This design was run with a modified .lib file in place of the original IHP SG13G2 PDK's. Gate delays, capacitances and power were changed (see the excerpt below), so these are not the results of the original IHP SG13G2. The PDK's .lef, .gds and wire RC files are unchanged.

**src/rtl/ps2_pkg.sv**
```systemverilog
// Shared definitions for the PS/2 keyboard scan-code port: receiver states,
// the keyboard word address, common scan codes and dout bit positions.
package ps2_pkg;

  typedef enum logic [1:0] {
    IDLE   = 2'd0,
    SHIFT  = 2'd1,
    PARITY = 2'd2,
    STOP   = 2'd3
  } rx_state_t;

  localparam logic [31:0] KBD_ADDR = 32'hA000_0000;

  localparam logic [7:0] SC_EXT    = 8'hE0;
  localparam logic [7:0] SC_BREAK  = 8'hF0;
  localparam logic [7:0] SC_CAPS   = 8'h58;
  localparam logic [7:0] SC_LSHIFT = 8'h12;
  localparam logic [7:0] SC_RSHIFT = 8'h59;

  localparam int READY_BIT = 31;
  localparam int OVF_BIT   = 8;

  // Odd parity holds when the data bits and the parity bit XOR to 1.
  function automatic logic odd_parity_ok(input logic [7:0] data, input logic par);
    return ^{data, par};
  endfunction

endpackage

```
**src/rtl/ps2_byte_fifo.sv**
```systemverilog
// Synchronous circular-buffer FIFO for received scan-code bytes.
// Pointers carry one extra wrap bit so full and empty are told apart.
// A pop in the same cycle as a push on a full FIFO frees the slot first.
module ps2_byte_fifo #(
  parameter int DEPTH = 8,
  parameter int WIDTH = 8
) (
  input  logic             clock,
  input  logic             reset,
  input  logic             push,
  input  logic [WIDTH-1:0] din,
  input  logic             pop,
  output logic [WIDTH-1:0] head,
  output logic             full,
  output logic             empty
);

  localparam int AW = $clog2(DEPTH);

  logic [AW:0]      r_wptr;
  logic [AW:0]      r_rptr;
  logic [WIDTH-1:0] r_mem [DEPTH];
  logic             w_pop_ok;
  logic             w_push_ok;

  assign empty     = (r_wptr == r_rptr);
  assign full      = (r_wptr[AW] != r_rptr[AW]) && (r_wptr[AW-1:0] == r_rptr[AW-1:0]);
  assign w_pop_ok  = pop & ~empty;
  assign w_push_ok = push & (~full | w_pop_ok);
  assign head      = r_mem[r_rptr[AW-1:0]];

  // Storage write; contents need no reset since the pointers define validity.
  always_ff @(posedge clock) begin
    if (w_push_ok) r_mem[r_wptr[AW-1:0]] <= din;
  end

  // Pointer update; the wrap bit rolls naturally modulo 2*DEPTH.
  always_ff @(posedge clock or posedge reset) begin
    if (reset) begin
      r_wptr <= '0;
      r_rptr <= '0;
    end else begin
      if (w_push_ok) r_wptr <= r_wptr + 1'b1;
      if (w_pop_ok)  r_rptr <= r_rptr + 1'b1;
    end
  end

endmodule

```
**src/rtl/ps2_scancode_port.sv**
```systemverilog
// PS/2 device-to-host receiver feeding a scan-code FIFO, presented as the
// CPU keyboard word {ready, 22'b0, overflow, byte}.
// Optional macro PS2_PARITY_CHECK_EN: when defined, frames must carry odd
// parity; when undefined the parity bit is clocked past but ignored.
module ps2_scancode_port
  import ps2_pkg::*;
#(
  parameter int FIFO_DEPTH     = 8,
  parameter int TIMEOUT_CYCLES = 50000,
  parameter int SYNC_STAGES    = 3
) (
  input  logic        clock,
  input  logic        reset,
  input  logic        ps2_clk,
  input  logic        ps2_data,
  input  logic        rd,
  output logic [31:0] dout,
  output logic        ready,
  output logic        overflow
);

  localparam int TW = $clog2(TIMEOUT_CYCLES);

  logic [SYNC_STAGES-1:0] r_clk_sync;
  logic [SYNC_STAGES-1:0] r_data_sync;
  rx_state_t              r_state;
  logic [2:0]             r_cnt;
  logic [TW-1:0]          r_to;
  logic [7:0]             r_shift;
  logic                   r_push;
  logic                   r_ovf;
`ifdef PS2_PARITY_CHECK_EN
  logic                   r_par;
`endif

  logic       w_fall;
  logic       w_bit;
  logic       w_par_ok;
  logic       w_timeout;
  logic       w_pop;
  logic       w_drop;
  logic       w_full;
  logic       w_empty;
  logic [7:0] w_head;

  // Stage 0 is nearest the pin; the edge is seen between the two oldest stages.
  assign w_fall    = r_clk_sync[SYNC_STAGES-1] & ~r_clk_sync[SYNC_STAGES-2];
  assign w_bit     = r_data_sync[SYNC_STAGES-2];
  assign w_timeout = (r_state != IDLE) && !w_fall && (r_to == TW'(TIMEOUT_CYCLES - 1));

`ifdef PS2_PARITY_CHECK_EN
  assign w_par_ok = odd_parity_ok(r_shift, r_par);
`else
  assign w_par_ok = 1'b1;
`endif

  // Synchronise both PS/2 lines; reset to the idle-high level so no false edge appears.
  always_ff @(posedge clock or posedge reset) begin
    if (reset) begin
      r_clk_sync  <= '1;
      r_data_sync <= '1;
    end else begin
      r_clk_sync  <= {r_clk_sync[SYNC_STAGES-2:0], ps2_clk};
      r_data_sync <= {r_data_sync[SYNC_STAGES-2:0], ps2_data};
    end
  end

  // Receiver FSM with frame timeout; r_push pulses for one cycle per accepted frame.
  always_ff @(posedge clock or posedge reset) begin
    if (reset) begin
      r_state <= IDLE;
      r_cnt   <= '0;
      r_to    <= '0;
      r_shift <= '0;
      r_push  <= 1'b0;
`ifdef PS2_PARITY_CHECK_EN
      r_par   <= 1'b0;
`endif
    end else begin
      r_push <= 1'b0;
      if (w_timeout) begin
        r_state <= IDLE;
        r_cnt   <= '0;
        r_to    <= '0;
      end else begin
        if (r_state == IDLE || w_fall) r_to <= '0;
        else                           r_to <= r_to + TW'(1);
        if (w_fall) begin
          case (r_state)
            IDLE: begin
              if (!w_bit) begin
                r_state <= SHIFT;
                r_cnt   <= '0;
              end
            end
            SHIFT: begin
              r_shift <= {w_bit, r_shift[7:1]};
              r_cnt   <= r_cnt + 3'd1;
              if (r_cnt == 3'd7) r_state <= PARITY;
            end
            PARITY: begin
`ifdef PS2_PARITY_CHECK_EN
              r_par   <= w_bit;
`endif
              r_state <= STOP;
            end
            STOP: begin
              r_push  <= w_bit & w_par_ok;
              r_state <= IDLE;
            end
            default: r_state <= IDLE;
          endcase
        end
      end
    end
  end

  assign w_pop  = rd & ~w_empty;
  assign w_drop = r_push & w_full & ~w_pop;

  ps2_byte_fifo #(
    .DEPTH (FIFO_DEPTH),
    .WIDTH (8)
  ) u_fifo (
    .clock (clock),
    .reset (reset),
    .push  (r_push),
    .din   (r_shift),
    .pop   (w_pop),
    .head  (w_head),
    .full  (w_full),
    .empty (w_empty)
  );

  // Sticky overflow: set by a dropped byte, cleared by the next successful pop.
  always_ff @(posedge clock or posedge reset) begin
    if (reset)       r_ovf <= 1'b0;
    else if (w_drop) r_ovf <= 1'b1;
    else if (w_pop)  r_ovf <= 1'b0;
  end

  assign ready    = ~w_empty;
  assign overflow = r_ovf;

  // Keyboard word straight from the FIFO head; all zero while nothing is buffered.
  always_comb begin
    dout = '0;
    if (ready) begin
      dout[READY_BIT] = 1'b1;
      dout[OVF_BIT]   = r_ovf;
      dout[7:0]       = w_head;
    end
  end

endmodule

```
**config.mk**
```make
export PLATFORM = ihp-sg13g2
export DESIGN_NAME = ps2_scancode_port
export DESIGN_NICKNAME = d
export VERILOG_FILES = /design/src/rtl/ps2_pkg.sv /design/src/rtl/ps2_byte_fifo.sv /design/src/rtl/ps2_scancode_port.sv
export SDC_FILE = /design/constraint.sdc
export NUM_CORES = 1
export LEC_CHECK = 0
export ABC_AREA = 1
export BUFFER_PORTS_ARGS = -buffer_cell sg13g2_buf_2
export CAP_MARGIN = 20
export CORE_UTILIZATION = 50
export CTS_BUF_LIST = sg13g2_buf_4 sg13g2_buf_8
export CTS_CLUSTER_DIAMETER = 40
export DETAILED_ROUTE_END_ITERATION = 10
export LIB_FILES = /design/modified/sg13g2_stdcell_typ_1p20V_25C.lib
export PLACE_DENSITY = 0.71
export SLEW_MARGIN = 20
export SYNTH_ARGS = -nofsm -noshare
export SYNTH_HDL_FRONTEND = slang
export SYNTH_SLANG_ARGS = --single-unit
```
**constraint.sdc**
```tcl
create_clock -name clock -period 3.3 [get_ports clock]
set_input_delay 0.33 -clock clock [delete_from_list [all_inputs] [get_ports clock]]
set_output_delay 0.33 -clock clock [all_outputs]
set_load 0.1 [all_outputs]
```
**ihp-sg13g2_excerpts/config.mk**
```make
# Excerpt of ihp-sg13g2/config.mk
# A value set with ?= is a default, which the design's own settings replace.
export DONT_USE_CELLS += \
sg13g2_lgcp_1 \
sg13g2_sighold \
sg13g2_slgcp_1 \
sg13g2_dfrbp_2
export IO_PLACER_V ?= Metal2
export IO_PLACER_H ?= Metal3
export CORE_MARGIN ?= 17.5
export PLACE_DENSITY ?= 0.65
export MIN_ROUTING_LAYER    ?= Metal2
export MAX_ROUTING_LAYER    ?= Metal5
```
**ihp-sg13g2_excerpts/tech.lef**
```lef
# Excerpt of ihp-sg13g2/lef/sg13g2_tech.lef
LAYER Metal1
  TYPE ROUTING ;
  DIRECTION HORIZONTAL ;
  PITCH 0.42 ;
  WIDTH 0.16 ;
END Metal1
LAYER Metal2
  TYPE ROUTING ;
  DIRECTION VERTICAL ;
  PITCH 0.48 ;
  WIDTH 0.20 ;
END Metal2
LAYER Metal3
  TYPE ROUTING ;
  DIRECTION HORIZONTAL ;
  PITCH 0.42 ;
  WIDTH 0.20 ;
END Metal3
LAYER Metal4
  TYPE ROUTING ;
  DIRECTION VERTICAL ;
  PITCH 0.48 ;
  WIDTH 0.20 ;
END Metal4
LAYER Metal5
  TYPE ROUTING ;
  DIRECTION HORIZONTAL ;
  PITCH 0.42 ;
  WIDTH 0.20 ;
END Metal5
# Excerpt of ihp-sg13g2/lef/sg13g2_stdcell.lef
SITE CoreSite
  CLASS CORE ;
  SIZE 0.48 BY 3.78 ;
END CoreSite
```
**ihp-sg13g2_excerpts/setRC.tcl**
```tcl
# Excerpt of ihp-sg13g2/setRC.tcl
# Resistance in kohm and capacitance in pF, per um of wire. Final timing uses extracted values instead.
set_layer_rc -layer Metal2 -resistance 2.53519E-03 -capacitance 1.69121E-04
set_layer_rc -layer Metal3 -resistance 1.54329E-03 -capacitance 1.82832E-04
set_layer_rc -layer Metal4 -resistance 6.31424E-04 -capacitance 1.66454E-04
set_layer_rc -layer Metal5 -resistance 6.84051E-04 -capacitance 8.57431E-05
set_wire_rc -signal -resistance 2.07259E-03 -capacitance 1.73072E-04
set_wire_rc -clock -resistance 2.48603E-03 -capacitance 1.44812E-04
```
**ihp-sg13g2_excerpts/modified/cells.lib**
```liberty
/* Modified .lib (not the original IHP SG13G2 values) */
/* Excerpt of the modified library that the flow read. Cells: for some kinds of gate, the type with
   the most total area after synthesis (run 1). Some cells of the worst setup path after synthesis
   (run 1) are included. Some of that path's arcs have their delay table, with only the index points
   near the path's slews and loads. Where several tables fit an arc's edges, the slowest sets its
   delay; tables that set no delay on this path are left out. The other tables are samples, cut to
   their first index points. Everything else is left out. */
/* /design/modified/sg13g2_stdcell_typ_1p20V_25C.lib (modified) */
library (sg13g2_stdcell_typ_1p20V_25C) {
  delay_model : table_lookup;
  capacitive_load_unit (1,pf);
  leakage_power_unit : "1pW";
  time_unit : "1ns";
  voltage_unit : "1V";
  input_threshold_pct_fall : 50;
  input_threshold_pct_rise : 50;
  nom_voltage : 1.2;
  output_threshold_pct_fall : 50;
  output_threshold_pct_rise : 50;
  slew_lower_threshold_pct_fall : 20;
  slew_lower_threshold_pct_rise : 20;
  slew_upper_threshold_pct_fall : 80;
  slew_upper_threshold_pct_rise : 80;
  power_lut_template (POWER_7x7ds1) {
    variable_1 : input_transition_time;
    variable_2 : total_output_net_capacitance;
  }
  lu_table_template (TIMING_DELAY_7x7ds1) {
    variable_1 : input_net_transition;
    variable_2 : total_output_net_capacitance;
  }
  power_lut_template (passive_POWER_7x1ds1) {
    variable_1 : input_transition_time;
  }
  cell (sg13g2_a21oi_1) {
    area : 9.072;
    cell_leakage_power : 277.034;
    pin (Y) {
      direction : "output";
      function : "!((A1*A2)+B1)";
      timing () {
        related_pin : "A1";
        timing_sense : negative_unate;
        timing_type : combinational;
        cell_rise (TIMING_DELAY_7x7ds1) {
          index_1 ("0.0186, 0.0966");
          index_2 ("0.001, 0.0234");
          values ( \
            "0.0745872, 0.284138", \
            "0.11551, 0.335748" \
          );
        }
      }
    }
    pin (A1) {
      direction : "input";
      capacitance : 0.00295364;
      rise_capacitance : 0.0029262;
      fall_capacitance : 0.00298108;
    }
    pin (A2) {
      direction : "input";
      capacitance : 0.0029885;
      rise_capacitance : 0.0030339;
      fall_capacitance : 0.0029431;
    }
    pin (B1) {
      direction : "input";
      capacitance : 0.00282072;
      rise_capacitance : 0.00288982;
      fall_capacitance : 0.00275163;
    }
  }
  cell (sg13g2_and3_1) {
    area : 12.7008;
    cell_leakage_power : 302.124;
    pin (X) {
      direction : "output";
      function : "(A*B*C)";
      timing () {
        related_pin : "A";
        timing_sense : positive_unate;
        timing_type : combinational;
        cell_rise (TIMING_DELAY_7x7ds1) {
          index_1 ("0.0186, 0.0966, 0.174");
          index_2 ("0.001, 0.0234, 0.039");
          values ( \
            "0.134851, 0.248262, 0.314206", \
            "0.18255, 0.296727, 0.363104", \
            "0.217274, 0.333753, 0.400162" \
          );
        }
      }
    }
    pin (A) {
      direction : "input";
      capacitance : 0.00273858;
      rise_capacitance : 0.00273089;
      fall_capacitance : 0.00274626;
    }
    pin (B) {
      direction : "input";
      capacitance : 0.00271556;
      rise_capacitance : 0.00276105;
      fall_capacitance : 0.00267007;
    }
    pin (C) {
      direction : "input";
      capacitance : 0.00272428;
      rise_capacitance : 0.00278274;
      fall_capacitance : 0.00266582;
    }
  }
  cell (sg13g2_buf_1) {
    area : 7.2576;
    cell_leakage_power : 189.745;
    pin (X) {
      direction : "output";
      function : "A";
      timing () {
        related_pin : "A";
        timing_sense : positive_unate;
        timing_type : combinational;
        cell_fall (TIMING_DELAY_7x7ds1) {
          index_1 ("0.0186, 0.0966, 0.174");
          index_2 ("0.001, 0.0234, 0.039");
          values ( \
            "0.062184, 0.127311, 0.168473", \
            "0.100868, 0.16772, 0.20896", \
            "0.124397, 0.192888, 0.234256" \
          );
        }
      }
    }
    pin (A) {
      direction : "input";
      capacitance : 0.0026708;
      rise_capacitance : 0.00270542;
      fall_capacitance : 0.00263618;
    }
  }
  cell (sg13g2_dfrbpq_1) {
    area : 48.9888;
    cell_leakage_power : 801.51;
    pin (Q) {
      direction : "output";
      function : "IQ";
      timing () {
        related_pin : "CLK";
        timing_sense : non_unate;
        timing_type : rising_edge;
        cell_fall (TIMING_DELAY_7x7ds1) {
          index_1 ("0.0186, 0.0966");
          index_2 ("0.001, 0.0234, 0.039");
          values ( \
            "0.166628, 0.225847, 0.263229", \
            "0.207246, 0.266601, 0.304131" \
          );
        }
      }
    }
    pin (CLK) {
      direction : "input";
      capacitance : 0.00329592;
      rise_capacitance : 0.00353353;
      fall_capacitance : 0.00301871;
      internal_power () {
        rise_power (passive_POWER_7x1ds1) {
          index_1 ("0.0186, 0.0966");
          values ( \
            "0.0223145, 0.0215342" \
          );
        }
      }
    }
    pin (D) {
      direction : "input";
      capacitance : 0.00168935;
      rise_capacitance : 0.00167734;
      fall_capacitance : 0.00170137;
    }
    pin (RESET_B) {
      direction : "input";
      capacitance : 0.00605313;
      rise_capacitance : 0.00606494;
      fall_capacitance : 0.00604327;
    }
    ff (IQ,IQN) {
      clear : "RESET_B'";
      clocked_on : "CLK";
      next_state : "D";
    }
  }
  cell (sg13g2_inv_1) {
    area : 5.4432;
    cell_leakage_power : 91.3546;
    pin (Y) {
      direction : "output";
      function : "!(A)";
      timing () {
        related_pin : "A";
        timing_sense : negative_unate;
        timing_type : combinational;
        cell_fall (TIMING_DELAY_7x7ds1) {
          index_1 ("0.0186, 0.0966");
          index_2 ("0.001, 0.0234");
          values ( \
            "0.0246559, 0.0894638", \
            "0.0492084, 0.146134" \
          );
        }
      }
    }
    pin (A) {
      direction : "input";
      capacitance : 0.00255203;
      rise_capacitance : 0.00259809;
      fall_capacitance : 0.00250598;
    }
  }
  cell (sg13g2_nand2_1) {
    area : 7.2576;
    cell_leakage_power : 163.304;
    pin (Y) {
      direction : "output";
      function : "!(A*B)";
      timing () {
        related_pin : "A";
        timing_sense : negative_unate;
        timing_type : combinational;
        cell_rise (TIMING_DELAY_7x7ds1) {
          index_1 ("0.0186, 0.0966");
          index_2 ("0.001, 0.0234, 0.039");
          values ( \
            "0.0331683, 0.126816, 0.18994", \
            "0.0638102, 0.189089, 0.254465" \
          );
        }
      }
      internal_power () {
        related_pin : "B";
        rise_power (POWER_7x7ds1) {
          index_1 ("0.0186, 0.0966, 0.174");
          index_2 ("0.001, 0.0234");
          values ( \
            "0.00322249, 0.00346623", \
            "0.00297048, 0.00324134", \
            "0.00316267, 0.00313947" \
          );
        }
      }
    }
    pin (A) {
      direction : "input";
      capacitance : 0.00256848;
      rise_capacitance : 0.0026056;
      fall_capacitance : 0.00253136;
    }
    pin (B) {
      direction : "input";
      capacitance : 0.00265053;
      rise_capacitance : 0.00275547;
      fall_capacitance : 0.00254558;
    }
  }
  cell (sg13g2_nor2_1) {
    area : 7.2576;
    cell_leakage_power : 135.165;
    pin (Y) {
      direction : "output";
      function : "!(A+B)";
      timing () {
        related_pin : "A";
        timing_sense : negative_unate;
        timing_type : combinational;
        cell_rise (TIMING_DELAY_7x7ds1) {
          index_1 ("0.0186, 0.0966");
          index_2 ("0.001, 0.0234");
          values ( \
            "0.0763452, 0.314709", \
            "0.119411, 0.371353" \
          );
        }
      }
    }
    pin (A) {
      direction : "input";
      capacitance : 0.00297987;
      rise_capacitance : 0.00295194;
      fall_capacitance : 0.0030078;
    }
    pin (B) {
      direction : "input";
      capacitance : 0.00286068;
      rise_capacitance : 0.00293291;
      fall_capacitance : 0.00278843;
    }
  }
  cell (sg13g2_o21ai_1) {
    area : 9.072;
    cell_leakage_power : 162.099;
    pin (Y) {
      direction : "output";
      function : "!((A1+A2)*B1)";
      timing () {
        related_pin : "A1";
        timing_sense : negative_unate;
        timing_type : combinational;
        cell_rise (TIMING_DELAY_7x7ds1) {
          index_1 ("0.0186, 0.0966, 0.174");
          index_2 ("0.001, 0.0234, 0.039");
          values ( \
            "0.119646, 0.400292, 0.592461", \
            "0.170673, 0.458297, 0.650973", \
            "0.203852, 0.507939, 0.70132" \
          );
        }
      }
      internal_power () {
        related_pin : "B1";
        rise_power (POWER_7x7ds1) {
          index_1 ("0.0186, 0.0966, 0.174");
          index_2 ("0.001, 0.0234, 0.039");
          values ( \
            "0.00198506, 0.00258703, 0.00257809", \
            "0.00180529, 0.00231037, 0.00235605", \
            "0.00197909, 0.00214082, 0.00230064" \
          );
        }
      }
    }
    pin (A1) {
      direction : "input";
      capacitance : 0.00397843;
      rise_capacitance : 0.00408773;
      fall_capacitance : 0.00386913;
    }
    pin (A2) {
      direction : "input";
      capacitance : 0.00394191;
      rise_capacitance : 0.0041625;
      fall_capacitance : 0.00372132;
    }
    pin (B1) {
      direction : "input";
      capacitance : 0.00378736;
      rise_capacitance : 0.00389355;
      fall_capacitance : 0.00368118;
    }
  }
  cell (sg13g2_or2_1) {
    area : 9.072;
    cell_leakage_power : 142.47;
    pin (X) {
      direction : "output";
      function : "(A+B)";
      timing () {
        related_pin : "A";
        timing_sense : positive_unate;
        timing_type : combinational;
        cell_rise (TIMING_DELAY_7x7ds1) {
          index_1 ("0.0186, 0.0966");
          index_2 ("0.001, 0.0234");
          values ( \
            "0.0839864, 0.182288", \
            "0.13936, 0.238442" \
          );
        }
      }
    }
    pin (A) {
      direction : "input";
      capacitance : 0.00301187;
      rise_capacitance : 0.00300035;
      fall_capacitance : 0.00302339;
    }
    pin (B) {
      direction : "input";
      capacitance : 0.00280249;
      rise_capacitance : 0.00286573;
      fall_capacitance : 0.00273923;
    }
  }
  cell (sg13g2_tiehi) {
    area : 7.2576;
    cell_leakage_power : 76.0666;
    pin (L_HI) {
      direction : "output";
      function : "1";
    }
  }
  cell (sg13g2_xnor2_1) {
    area : 14.5152;
    cell_leakage_power : 432.383;
    pin (Y) {
      direction : "output";
      function : "!(A^B)";
      timing () {
        related_pin : "A";
        timing_sense : positive_unate;
        timing_type : combinational;
        when : "B";
        cell_fall (TIMING_DELAY_7x7ds1) {
          index_1 ("0.0186, 0.0966");
          index_2 ("0.001, 0.0234, 0.039");
          values ( \
            "0.0996702, 0.23513, 0.325118", \
            "0.149428, 0.285172, 0.375368" \
          );
        }
      }
    }
    pin (A) {
      direction : "input";
      capacitance : 0.00477852;
      rise_capacitance : 0.00480673;
      fall_capacitance : 0.00475031;
    }
    pin (B) {
      direction : "input";
      capacitance : 0.00432506;
      rise_capacitance : 0.00434317;
      fall_capacitance : 0.00430696;
    }
  }
}
```
(results with the modified .lib)
## Use of the excerpt's cells after synthesis (run 1)

Cells by type:

| cell type | count | area (sq um) |
|---|---|---|
| dfrbpq_1 | 108 | 5,290.8 |
| nand2_1 | 140 | 1,016.1 |
| o21ai_1 | 82 | 743.9 |
| inv_1 | 67 | 364.7 |
| buf_1 | 40 | 290.3 |
| xnor2_1 | 12 | 174.2 |
| nor2_1 | 15 | 108.9 |
| and3_1 | 4 | 50.8 |
| a21oi_1 | 5 | 45.4 |
| or2_1 | 3 | 27.2 |
| tiehi | 1 | 7.3 |
| other types (13) | 109 | 1,041.5 |
| all cells | 586 | 9,160.9 |

## Cell delays on the worst setup path before layout (run 1)

Ideal clock, no wire load.

- Path kind: register to output
- Clock arrival at the launching flip-flop: 0.0000 ns

Arcs:

| cell type | pins | edges | input transition (ns) | load capacitance (pF) | cell delay (ns) |
|---|---|---|---|---|---|
| dfrbpq_1 | CLK to Q | rise to fall | 0.0000 | 0.0026 | 0.1613 |
| buf_1 | A to X | fall to fall | 0.0207 | 0.0225 | 0.1257 |
| xnor2_1 | A to Y | fall to fall | 0.0910 | 0.0025 | 0.1551 |
| nand3_1 | A to Y | fall to rise | 0.0635 | 0.0026 | 0.0651 |
| inv_1 | A to Y | rise to fall | 0.0563 | 0.0051 | 0.0511 |
| nand2_1 | A to Y | fall to rise | 0.0361 | 0.0053 | 0.0594 |
| buf_1 | A to X | rise to rise | 0.0671 | 0.1274 | 0.5027 |
| nand3_1 | C to Y | rise to fall | 0.6176 | 0.0025 | 0.2421 |
| inv_1 | A to Y | fall to rise | 0.1537 | 0.1000 | 0.4620 |

- Arrival: 1.8245 ns
- Data required time: 2.9700 ns
- Setup slack: 1.1455 ns

(results with the modified .lib)
==> metrics.md, run 1 <==
| Metric | Value |
|---|---|
| Outcome | finished, violations left |
| Violated checks | max-fanout violations |
| DIE AREA | 0.0290 mm² |
| Initial Utilization | 51.3% |
| DRT iter0 DRCs | 179 |
| Crit. End Element | primary output |
| Slew headroom | 82.3% |
| FF-to-FF path depth | 12 |
| Ys flop type | dfrbpq_1 |
| First-pass GRT wire length | 23.9 mm |
| Min-Delay Path Class | in2reg |
| Fin crit period | 2490 ps |
| Via count of the first global-routing pass | 3,915 |
| Peak supply drop | 7670 µV |
| Wire length on Metal4 | 269 µm |
| Internal | 0.00517 W |
| Slew Viols, Final | 0 |
| Share of layout cells above drive strength 1 | 5.60% |
| Number of I/O pins | 39 |
| Leakage | 720 nW |
| Core Rows | 35 |
| Clock slew seen by the registers of the worst setup and hold paths | 50 ps |
| Number of detailed-route iterations in the first pass | 4 |
| DR DRC count | 0 |
| GRT Util Overall | 7.18% |
| Hold Crit Depth | 3 |
| Port bufs | 16 |
| Final Setup Violations | 0 |
| Crit path required time | 2970 ps |
| Num Clock Sinks | 108 |
| Mapped Cells | 586 |
| Max-fanout violation count | 1 |
| Critical path arrival | 2160 ps |
| MaxCap Viol Count | 0 |
| RSZ-0062 raised after global routing | no |
| Seq pwr share | 65.2% |
| CP max stage delay | 290 ps |
| Combinational power share | 20.6% |
| Pin count of the biggest net entering global routing | 17 |
| N_taps | 0 |
| Global route overflow | 0 |
| Ant. Diodes | 0 |
| Clock Tree Buf Depth | 2 |
| Clock latency on the worst-skew pair | 440 ps |
| Wire length on Metal2 | 7.95 mm |
| CTS H-tree lvls | 4 |
| Max Clock Skew | 5.25 ps |
| Antenna violations before repair | 0 |
| Routed WL per cell | 20.4 µm |
| Sequential fraction of the synthesis area | 57.8% |
| Setup slack after placement | 981 ps |
| CP cell instances | nand2_1 > inv_1 > buf_1 > buf_1 > nand2_1 > nand4_1 > nand3_1 > inv_1 > buf_2 |
| Num CTS Buffers | 17 |
| Clk pwr share | 14.2% |
| GP Congestion | 0.507 |
| Util after Layout | 58.3% |
| Final period utilization | 75.3% |
| Power Dens Cells | 620 mW/mm² |
| Via density | 5.45 |
| Net Sw Power | 0.00127 W |
| Hold Vio Cnt, Final | 0 |
| Routed Antenna Nets | 0 |
| Placed cell count | 691 |
| Die height | 170 µm |
| Netlist cell types | 24 |
| Die X | 170 µm |
| Ys Warns | 1 |
| Synth Register Bits | 108 |
| Metal3 wire length | 6.35 mm |
| Crit path max fanout | 8 |
| Setup TNS | 0 ps |
| WL final | 14.6 mm |
| Min Hold Slack | 210 ps |
| DR vias | 3,892 |
| Kind of critical path | reg2out |
| Average cell area after synthesis | 15.6 µm² |
| Worst path slowest cell | dfrbpq_1 |
| Type of origin of the critical path | flip-flop |
| Root Buffer | buf_4 |
| Core area | 0.0178 mm² |
| Final Worst Setup Slack | 814 ps |
| Sw Share | 19.7% |
| Finished Layout Cells | 714 |
| DP HPWL | 11.4 mm |
| Worst-Margin Slew | 444 ps |
| CTS tree | done |
| Fmax | 402 MHz |
| Fin nets | 717 |
| Mapped cell area | 0.00916 mm² |
| Post-CTS resize count | 0 |
| Area Overhead vs Synth | 13.5% |
[cell type report]
cell class / instances / area (µm²)
clock inverter: 4 / 21.8
clock buffer: 17 / 392
multi-input combinational: 363 / 3150
sequential: 108 / 5290
timing repair buffer: 65 / 519
tie: 86 / 624
inverter: 71 / 394
fill: 911 / 7450
[placed cells by master, fill, tap and decap left out]
| cell type | Yosys | routed |
|---|---|---|
| inv_2 | 4 | 4 |
| tiehi | 1 | 64 |
| nor3_1 | 3 | 3 |
| xnor2_1 | 12 | 12 |
| buf_4 | 0 | 1 |
| buf_1 | 40 | 47 |
| nand2_2 | 1 | 1 |
| dfrbpq_1 | 108 | 108 |
| buf_8 | 0 | 16 |
| nor4_1 | 2 | 2 |
| nand4_1 | 22 | 22 |
| dlygate4sd3_1 | 0 | 2 |
| nor2_2 | 1 | 1 |
| and3_1 | 4 | 4 |
| nand3_1 | 34 | 34 |
| a21oi_1 | 5 | 5 |
| tielo | 1 | 22 |
| inv_1 | 67 | 71 |
| o21ai_1 | 82 | 82 |
| nand2b_2 | 1 | 1 |
| a21o_1 | 1 | 1 |
| nor2_1 | 15 | 15 |
| xor2_1 | 1 | 1 |
| buf_2 | 2 | 16 |
| nand2b_1 | 36 | 36 |
| nand2_1 | 140 | 140 |
| or2_1 | 3 | 3 |
[final timing paths]
kind	startpoint	to	slack, ps
max	u_fifo.r_rptr[1]	dout[3]	810
min	rd	u_fifo.r_rptr[0]	210
max reg2reg	r_to[0]	r_to[15]	920
min reg2reg	r_data_sync[0]	r_data_sync[1]	220
max in group asynchronous	reset	r_cnt[2]	2310
min in group asynchronous	reset	r_to[9]	430
[metrics by stage]
step                      cell area (µm²)  total power (W)
after floorplan                      9770          0.00524
after global placement               9950          0.00556
after detailed placement             9950          0.00558
after CTS                           10400          0.00647
after global routing                10400          0.00664
final                               10400          0.00644
[cell usage after synthesis (4+ instances only)]
cell type,count,area share [%]
nor2_1,15,1.2
nand2_1,140,11
and3_1,4,0.55
nand2b_1,36,3.6
xnor2_1,12,1.9
a21oi_1,5,0.50
buf_1,40,3.2
o21ai_1,82,8.1
nand4_1,22,2.6
inv_2,4,0.32
dfrbpq_1,108,58
inv_1,67,4.0
nand3_1,34,3.4
[critical path, delay by kind of cell (launching register included)]
family	cells	cell delay, ps
AND/OR/NAND/NOR	4	540
buffers and inverters	5	880
flip-flops	1	290
[timing repair]
item / in CTS / in global routing
endpoints found under the hold margin: 1 / 1
setup buffers: 0 / 0
hold buffers: 1 / 1
[state kept, by name (all words and copies together) (netlist names)]
register       cells
r_clk_sync         3
overflow           1
r_cnt              3
r_to              16
r_shift            8
u_fifo.r_rptr      4
r_push             1
u_fifo.r_mem      64
r_data_sync        2
r_state            2
u_fifo.r_wptr      4
[power groups by stage]
stage / sequential (W) / clock (W) / combinational, W
after floorplan: 0.00422 / 0 / 0.00101
after detailed placement: 0.00425 / 0 / 0.00133
final: 0.00420 / 0.000915 / 0.00133
after global placement: 0.00424 / 0 / 0.00131
after CTS: 0.00420 / 0.000936 / 0.00134
after global routing: 0.00421 / 0.000984 / 0.00144
[cell families after synthesis]
kind of cell / count (synthesis) / synth area share (%)
and+or+nand+nor: 262 / 23.6
DFF: 108 / 57.8
buffers and inverters: 113 / 7.66
AOI/OAI and AO/OA: 88 / 8.75
xor gates and xnor gates: 13 / 2.06
other: 2 / 0.158
[per-layer routing]
layer,GRT usage (%),vias up,share of wire [%]
Metal5,0,-,0
Metal4,0,0,1.8
Metal3,11.3,65,44
Metal2,18.1,1714,55
Metal1,-,2113,-
(Power assumes the default switching activity.)
==> inputs of run 2 (changes only) <==
Settings changed: ABC_AREA 1 to 0, PLACE_DENSITY 0.71 to 0.73.
Clock period 3.3 ns to 2.15 ns, I/O delays scaled along.
(results with the modified .lib)
==> metrics.md, run 2 <==
| Metric | Value |
|---|---|
| Yosys top cell by area | dfrbpq_1 |
| Final Worst Setup Slack | 90.5 ps |
| Die X | 172 µm |
| Finished Layout Cells | 560 |
| Core Rows | 35 |
| Setup slack after placement | 134 ps |
| Worst path slowest cell | nor4_2 |
| DRT iter0 DRCs | 185 |
| Kind of critical path | reg2out |
| Area of the multi-input gates | 0.00369 mm² |
| Worst-Margin Slew | 940 ps |
| Max-fanout violation count | 1 |
| Netlist cell types | 30 |
| Clock latency on the worst-skew pair | 440 ps |
| Ys flop type | dfrbpq_1 |
| Placed cell count | 526 |
| CP cell instances | xor2_1 > nor4_2 > buf_4 > buf_1 > a21oi_2 > buf_8 |
| Routed WL per cell | 26.0 µm |
| Mapped Cells | 440 |
| First-pass GRT wire length | 23.2 mm |
| DP HPWL | 10.8 mm |
| Max reg flops | 64 |
| Power Dens Cells | 856 mW/mm² |
| GRT Util Overall | 6.85% |
| Fmax | 486 MHz |
| Core area | 0.0181 mm² |
| Ys Warns | 1 |
| Leakage | 731 nW |
| Slew Viols, Final | 0 |
| Routed Antenna Nets | 0 |
| Crit path required time | 1930 ps |
| Critical path arrival | 1840 ps |
| Post-synth top area share | 56.0% |
| Outcome | finished, violations left |
| Min-Delay Path Class | in2reg |
| Via count of the first global-routing pass | 3,576 |
| Final period utilization | 95.8% |
| Crit. End Element | primary output |
| Synth Register Bits | 108 |
| Port bufs | 16 |
| Post-synth top cells | dfrbpq_1, mux2_1, buf_1 |
| Total power | 0.00928 W |
| Crit path max fanout | 6 |
| Num CTS Buffers | 17 |
| CP max stage delay | 360 ps |
| Number of detailed-route iterations in the first pass | 4 |
| Violated checks | max-fanout violations |
| CTS H-tree lvls | 4 |
| Wire length on Metal4 | 220 µm |
| MaxCap Viol Count | 0 |
| DR vias | 3,330 |
| Wire length on Metal2 | 7.34 mm |
| FILL cells | 881 |
| Design area | 0.0108 mm² |
| N_taps | 0 |
| Peak supply drop | 5160 µV |
| Slew headroom | 62.5% |
| Most common cell in the netlist | dfrbpq_1 |
| Metal3 wire length | 7.03 mm |
| DP Area | 0.0101 mm² |
| Max Clock Skew | 7.20 ps |
| Clock Tree Buf Depth | 2 |
| Fin nets | 563 |
| Antenna violations before repair | 0 |
| CTS tree | done |
| Top cells by area, synth | dfrbpq_1, mux2_1, mux4_1 |
| Commonest non-fill, non-tap cell in the layout | dfrbpq_1 |
| Share of layout cells above drive strength 1 | 10.9% |
| Highest metal used | Metal4 |
| Number of I/O pins | 39 |
| Via density | 5.95 |
| DIE AREA | 0.0297 mm² |
| Die height | 172 µm |
| Most frequent cells in the layout | dfrbpq_1, mux2_1, tiehi |
| Pin count of the biggest net entering global routing | 17 |
| GP Congestion | 0.496 |
| Final Setup Violations | 0 |
| Ant. Diodes | 0 |
| Num Clock Sinks | 108 |
| DR DRC count | 0 |
| FF/Latch Area | 0.00530 mm² |
| Hold Vio Cnt, Final | 0 |
| Setup TNS | 0 ps |
| Mapped cell area | 0.00944 mm² |
| Area Overhead vs Synth | 14.8% |
| Sequential fraction of the synthesis area | 56.0% |
| WL final | 14.6 mm |
| Initial Utilization | 52.2% |
| Global route overflow | 0 |
| Clock slew seen by the registers of the worst setup and hold paths | 50 ps |
| Fin crit period | 2060 ps |
| Type of origin of the critical path | flip-flop |
| Average cell area after synthesis | 21.5 µm² |
| RSZ-0062 raised after global routing | yes |
| Root Buffer | buf_4 |
## run 2: routing by layer
layer / global-route usage [%] / vias to the layer above
Metal1: - / 1761
Metal5: 0 / -
Metal2: 15.8 / 1520
Metal3: 11.9 / 49
Metal4: 0 / 0
## run 2: stage by stage
stage | utilization (%) | hold WS (ps)
floorplan | - | 200
global placement | 55.9 | 204
detailed placement | 55.9 | 204
CTS | 58.9 | 87.1
global route | 59.9 | 83.7
finish | 59.9 | 118
## run 2: critical path, delay by kind of cell, from the launching register on
family,cells,cell delay (ps)
buffers and inverters,3,540
and+or+nand+nor,1,360
DFF,1,230
AOI/OAI and AO/OA,1,80
xor gates and xnor gates,1,200
## run 2: area by class of cell
type | instances | share of cell area (%)
clock buffer | 17 | 3.62
clock inverter | 4 | 0.201
inverter | 13 | 0.653
multi-input combinational | 260 | 34.0
sequential | 108 | 48.9
tie | 86 | 5.76
timing repair buffer | 72 | 6.86
## run 2: final timing paths
path                                 endpoint             start  cells after the start  slack, ps
max                                   dout[7]  u_fifo.r_rptr[0]                      6         90
min                          u_fifo.r_rptr[1]                rd                      3        120
max reg2reg                u_fifo.r_mem[0][3]  u_fifo.r_rptr[3]                      6        120
min reg2reg                    r_data_sync[1]    r_data_sync[0]                      0        220
max in group asynchronous             r_to[7]             reset                      4       1380
min in group asynchronous             r_to[4]             reset                      2        130
## run 2: cells by family (layout without fill, tap and decap cells)
kind of cell              Yosys count  after routing  share of synthesized area [%]
and+or+nand+nor                   111            111                           10.6
DFF                               108            108                           56.0
muxes                              89             89                           20.5
buffers and inverters              70            106                           5.38
AOI/OAI and AO/OA                  34             34                           3.32
xor gates and xnor gates           26             26                           4.00
other                               2             86                          0.154
## run 2: power by group
group	total [W]	internal (W)	switching, W
clock network	0.00142	0.000893	0.000525
registers	0.00623	0.00610	0.000135
logic	0.00163	0.00101	0.000615
total	0.00928	0.00800	0.00128
## run 2: repair_timing
action | CTS | global route
setup endpoints to repair | 8 | 45
pin swaps | 3 | 5
hold endpoints to repair | 2 | 0
cloned | 0 | 0
hold buffers | 2 | 0
setup buffers | 4 | 7
gates resized for setup | 14 | 20
==> inputs of run 3 (changes only) <==
Settings changed: ABC_AREA 0 to 1.
(results with the modified .lib)
==> metrics.md, run 3 (synthesized netlist as in run 1, its figures left out) <==
| Metric | Value |
|---|---|
| Outcome | finished, violations left |
| Violated checks | max-fanout violations, negative setup slack |
| Final period utilization | 106% |
| Commonest non-fill, non-tap cell in the layout | nand2_1 |
| Pin count of the biggest net entering global routing | 17 |
| Num CTS Buffers | 17 |
| Power Dens Cells | 959 mW/mm² |
| Antenna violations before repair | 0 |
| CP cell instances | nand3_1 > inv_2 > buf_1 > buf_1 > buf_1 > buf_1 > buf_1 > buf_1 > buf_1 > buf_1 > buf_1 > buf_1 > buf_1 > buf_1 > buf_1 > buf_1 > buf_1 > buf_1 > nor2_2 > o21ai_1 > inv_1 |
| Worst path slowest cell | dfrbpq_2 |
| DR vias | 4,215 |
| Fin nets | 769 |
| CTS H-tree lvls | 4 |
| Fin crit period | 2290 ps |
| Clock latency on the worst-skew pair | 450 ps |
| Internal | 0.00865 W |
| Initial Utilization | 51.3% |
| DRT iter0 DRCs | 271 |
| Port bufs | 16 |
| Peak supply drop | 17,400 µV |
| DR DRC count | 0 |
| Worst-Margin Slew | 383 ps |
| Net Sw Power | 0.00212 W |
| Area Overhead vs Synth | 22.6% |
| WL final | 16.7 mm |
| Worst r2r src | r_to[2] |
| Leakage | 678 nW |
| Global route overflow | 0 |
| End of the critical path | r_to[2] |
| Crit. End Element | flip-flop |
| Slew Viols, Final | 0 |
| Final Worst Setup Slack | -138 ps |
| Finished Layout Cells | 766 |
| Hold Vio Cnt, Final | 0 |
| DIE AREA | 0.0290 mm² |
| Placed cell count | 698 |
| GRT Util Overall | 7.60% |
| Crit path required time | 2470 ps |
| FF-to-FF path depth | 21 |
| N_taps | 0 |
| Final Setup Violations | 2 |
| Sw Share | 19.7% |
| GP Congestion | 0.536 |
| RSZ-0062 raised after global routing | yes |
| Die X | 170 µm |
| Max Clock Skew | 12.0 ps |
| Type of origin of the critical path | flip-flop |
| Seq pwr share | 60.0% |
| Fmax | 437 MHz |
| Max reg flops | 64 |
| DP HPWL | 11.6 mm |
| Slew headroom | 84.7% |
| Number of I/O pins | 39 |
| Reg2reg end | r_to[2] |
| Critical path arrival | 2610 ps |
| Die height | 170 µm |
| First-pass GRT wire length | 25.3 mm |
| Routed Antenna Nets | 0 |
| Clock Tree Buf Depth | 2 |
| CTS tree | done |
| Core Rows | 35 |
| Core area | 0.0178 mm² |
| Ant. Diodes | 0 |
| Crit. Startpoint | r_to[2] |
| Most common cell on crit path | buf_1 |
| Via count of the first global-routing pass | 4,074 |
| Combinational power share | 26.6% |
| Num Clock Sinks | 108 |
| Crit path max fanout | 3 |
| R2R Setup Slk | -140 ps |
| Routed WL per cell | 21.8 µm |
| MaxCap Viol Count | 0 |
| Setup TNS | -206 ps |
| Most frequent cells in the layout | nand2_1, dfrbpq_1, o21ai_1 |
| Clock slew seen by the registers of the worst setup and hold paths | 50 ps |
| FILL cells | 881 |
| Via density | 5.50 |
| Root Buffer | buf_4 |
| CP max stage delay | 210 ps |
| Number of detailed-route iterations in the first pass | 4 |
| Clk pwr share | 13.3% |
| Share of layout cells above drive strength 1 | 12.3% |
| Min-Delay Path Class | in2reg |
| Max-fanout violation count | 1 |
| Kind of critical path | reg2reg |
## run 3: layout make-up
type	count	area [µm²]	area share (%)
inverters	71	414	3.68
repair buffers	117	1280	11.4
tie cells	86	624	5.56
clock inverters	4	21.8	0.194
flip-flops and latches	108	5300	47.2
clock buffers	17	392	3.49
multi-input cells	363	3200	28.5
## run 3: power groups by stage
stage / clock network [W] / registers [W] / logic, W
after detailed placement: 0 / 0.00652 / 0.00273
final: 0.00144 / 0.00647 / 0.00287
after CTS: 0.00145 / 0.00644 / 0.00276
after global routing: 0.00153 / 0.00649 / 0.00305
after floorplan: 0 / 0.00648 / 0.00156
after global placement: 0 / 0.00651 / 0.00271
## run 3: how the worst min path moves through the flow
stage | startpoint | end | slack (ps) | cells after the start
floorplan | r_clk_sync[0] | r_clk_sync[1] | 200 | 0
global placement | r_data_sync[0] | r_data_sync[1] | 200 | 0
detailed placement | r_data_sync[0] | r_data_sync[1] | 200 | 0
CTS | rd | u_fifo.r_rptr[0] | 100 | 3
global route | rd | u_fifo.r_rptr[0] | 100 | 3
finish | rd | u_fifo.r_rptr[0] | 120 | 3
## run 3: critical path, delay by kind of cell, from the launching register on
family                 cells  cell delay [ps]
AND/OR/NAND/NOR            2              270
AO/OA/AOI/OAI              1              100
buffers and inverters     18             1570
flip-flops                 1              210
## run 3: repair_timing
| action | in CTS | in global routing |
|---|---|---|
| gates resized for setup | 5 | 51 |
| hold endpoints to repair | 2 | 0 |
| hold buffers | 2 | 0 |
| setup buffers | 4 | 42 |
| setup endpoints to repair | 16 | 58 |
| pin swaps | 1 | 10 |
## run 3: routing by layer
metal	routed length (µm)	GRT usage (%)	part of all wire [%]	vias up
Metal1	-	-	-	2213
Metal2	9180	19.6	55	1909
Metal3	6870	11.7	41	93
Metal4	623	0	3.7	0
Metal5	0	0	0	-
## run 3: per-stage QoR
| step | total power, W | util [%] | hold slack, ps | cell area, µm² | setup WS, ps |
|---|---|---|---|---|---|
| floorplan | 0.00804 | - | 200 | 9770 | 110 |
| finish | 0.0108 | 63.0 | 117 | 11200 | -138 |
| CTS | 0.0106 | 60.5 | 98.6 | 10800 | 0.982 |
| global placement | 0.00922 | 57.8 | 203 | 10300 | 52.5 |
| global route | 0.0111 | 63.0 | 99.4 | 11200 | -315 |
| detailed placement | 0.00925 | 57.8 | 200 | 10300 | -99.5 |
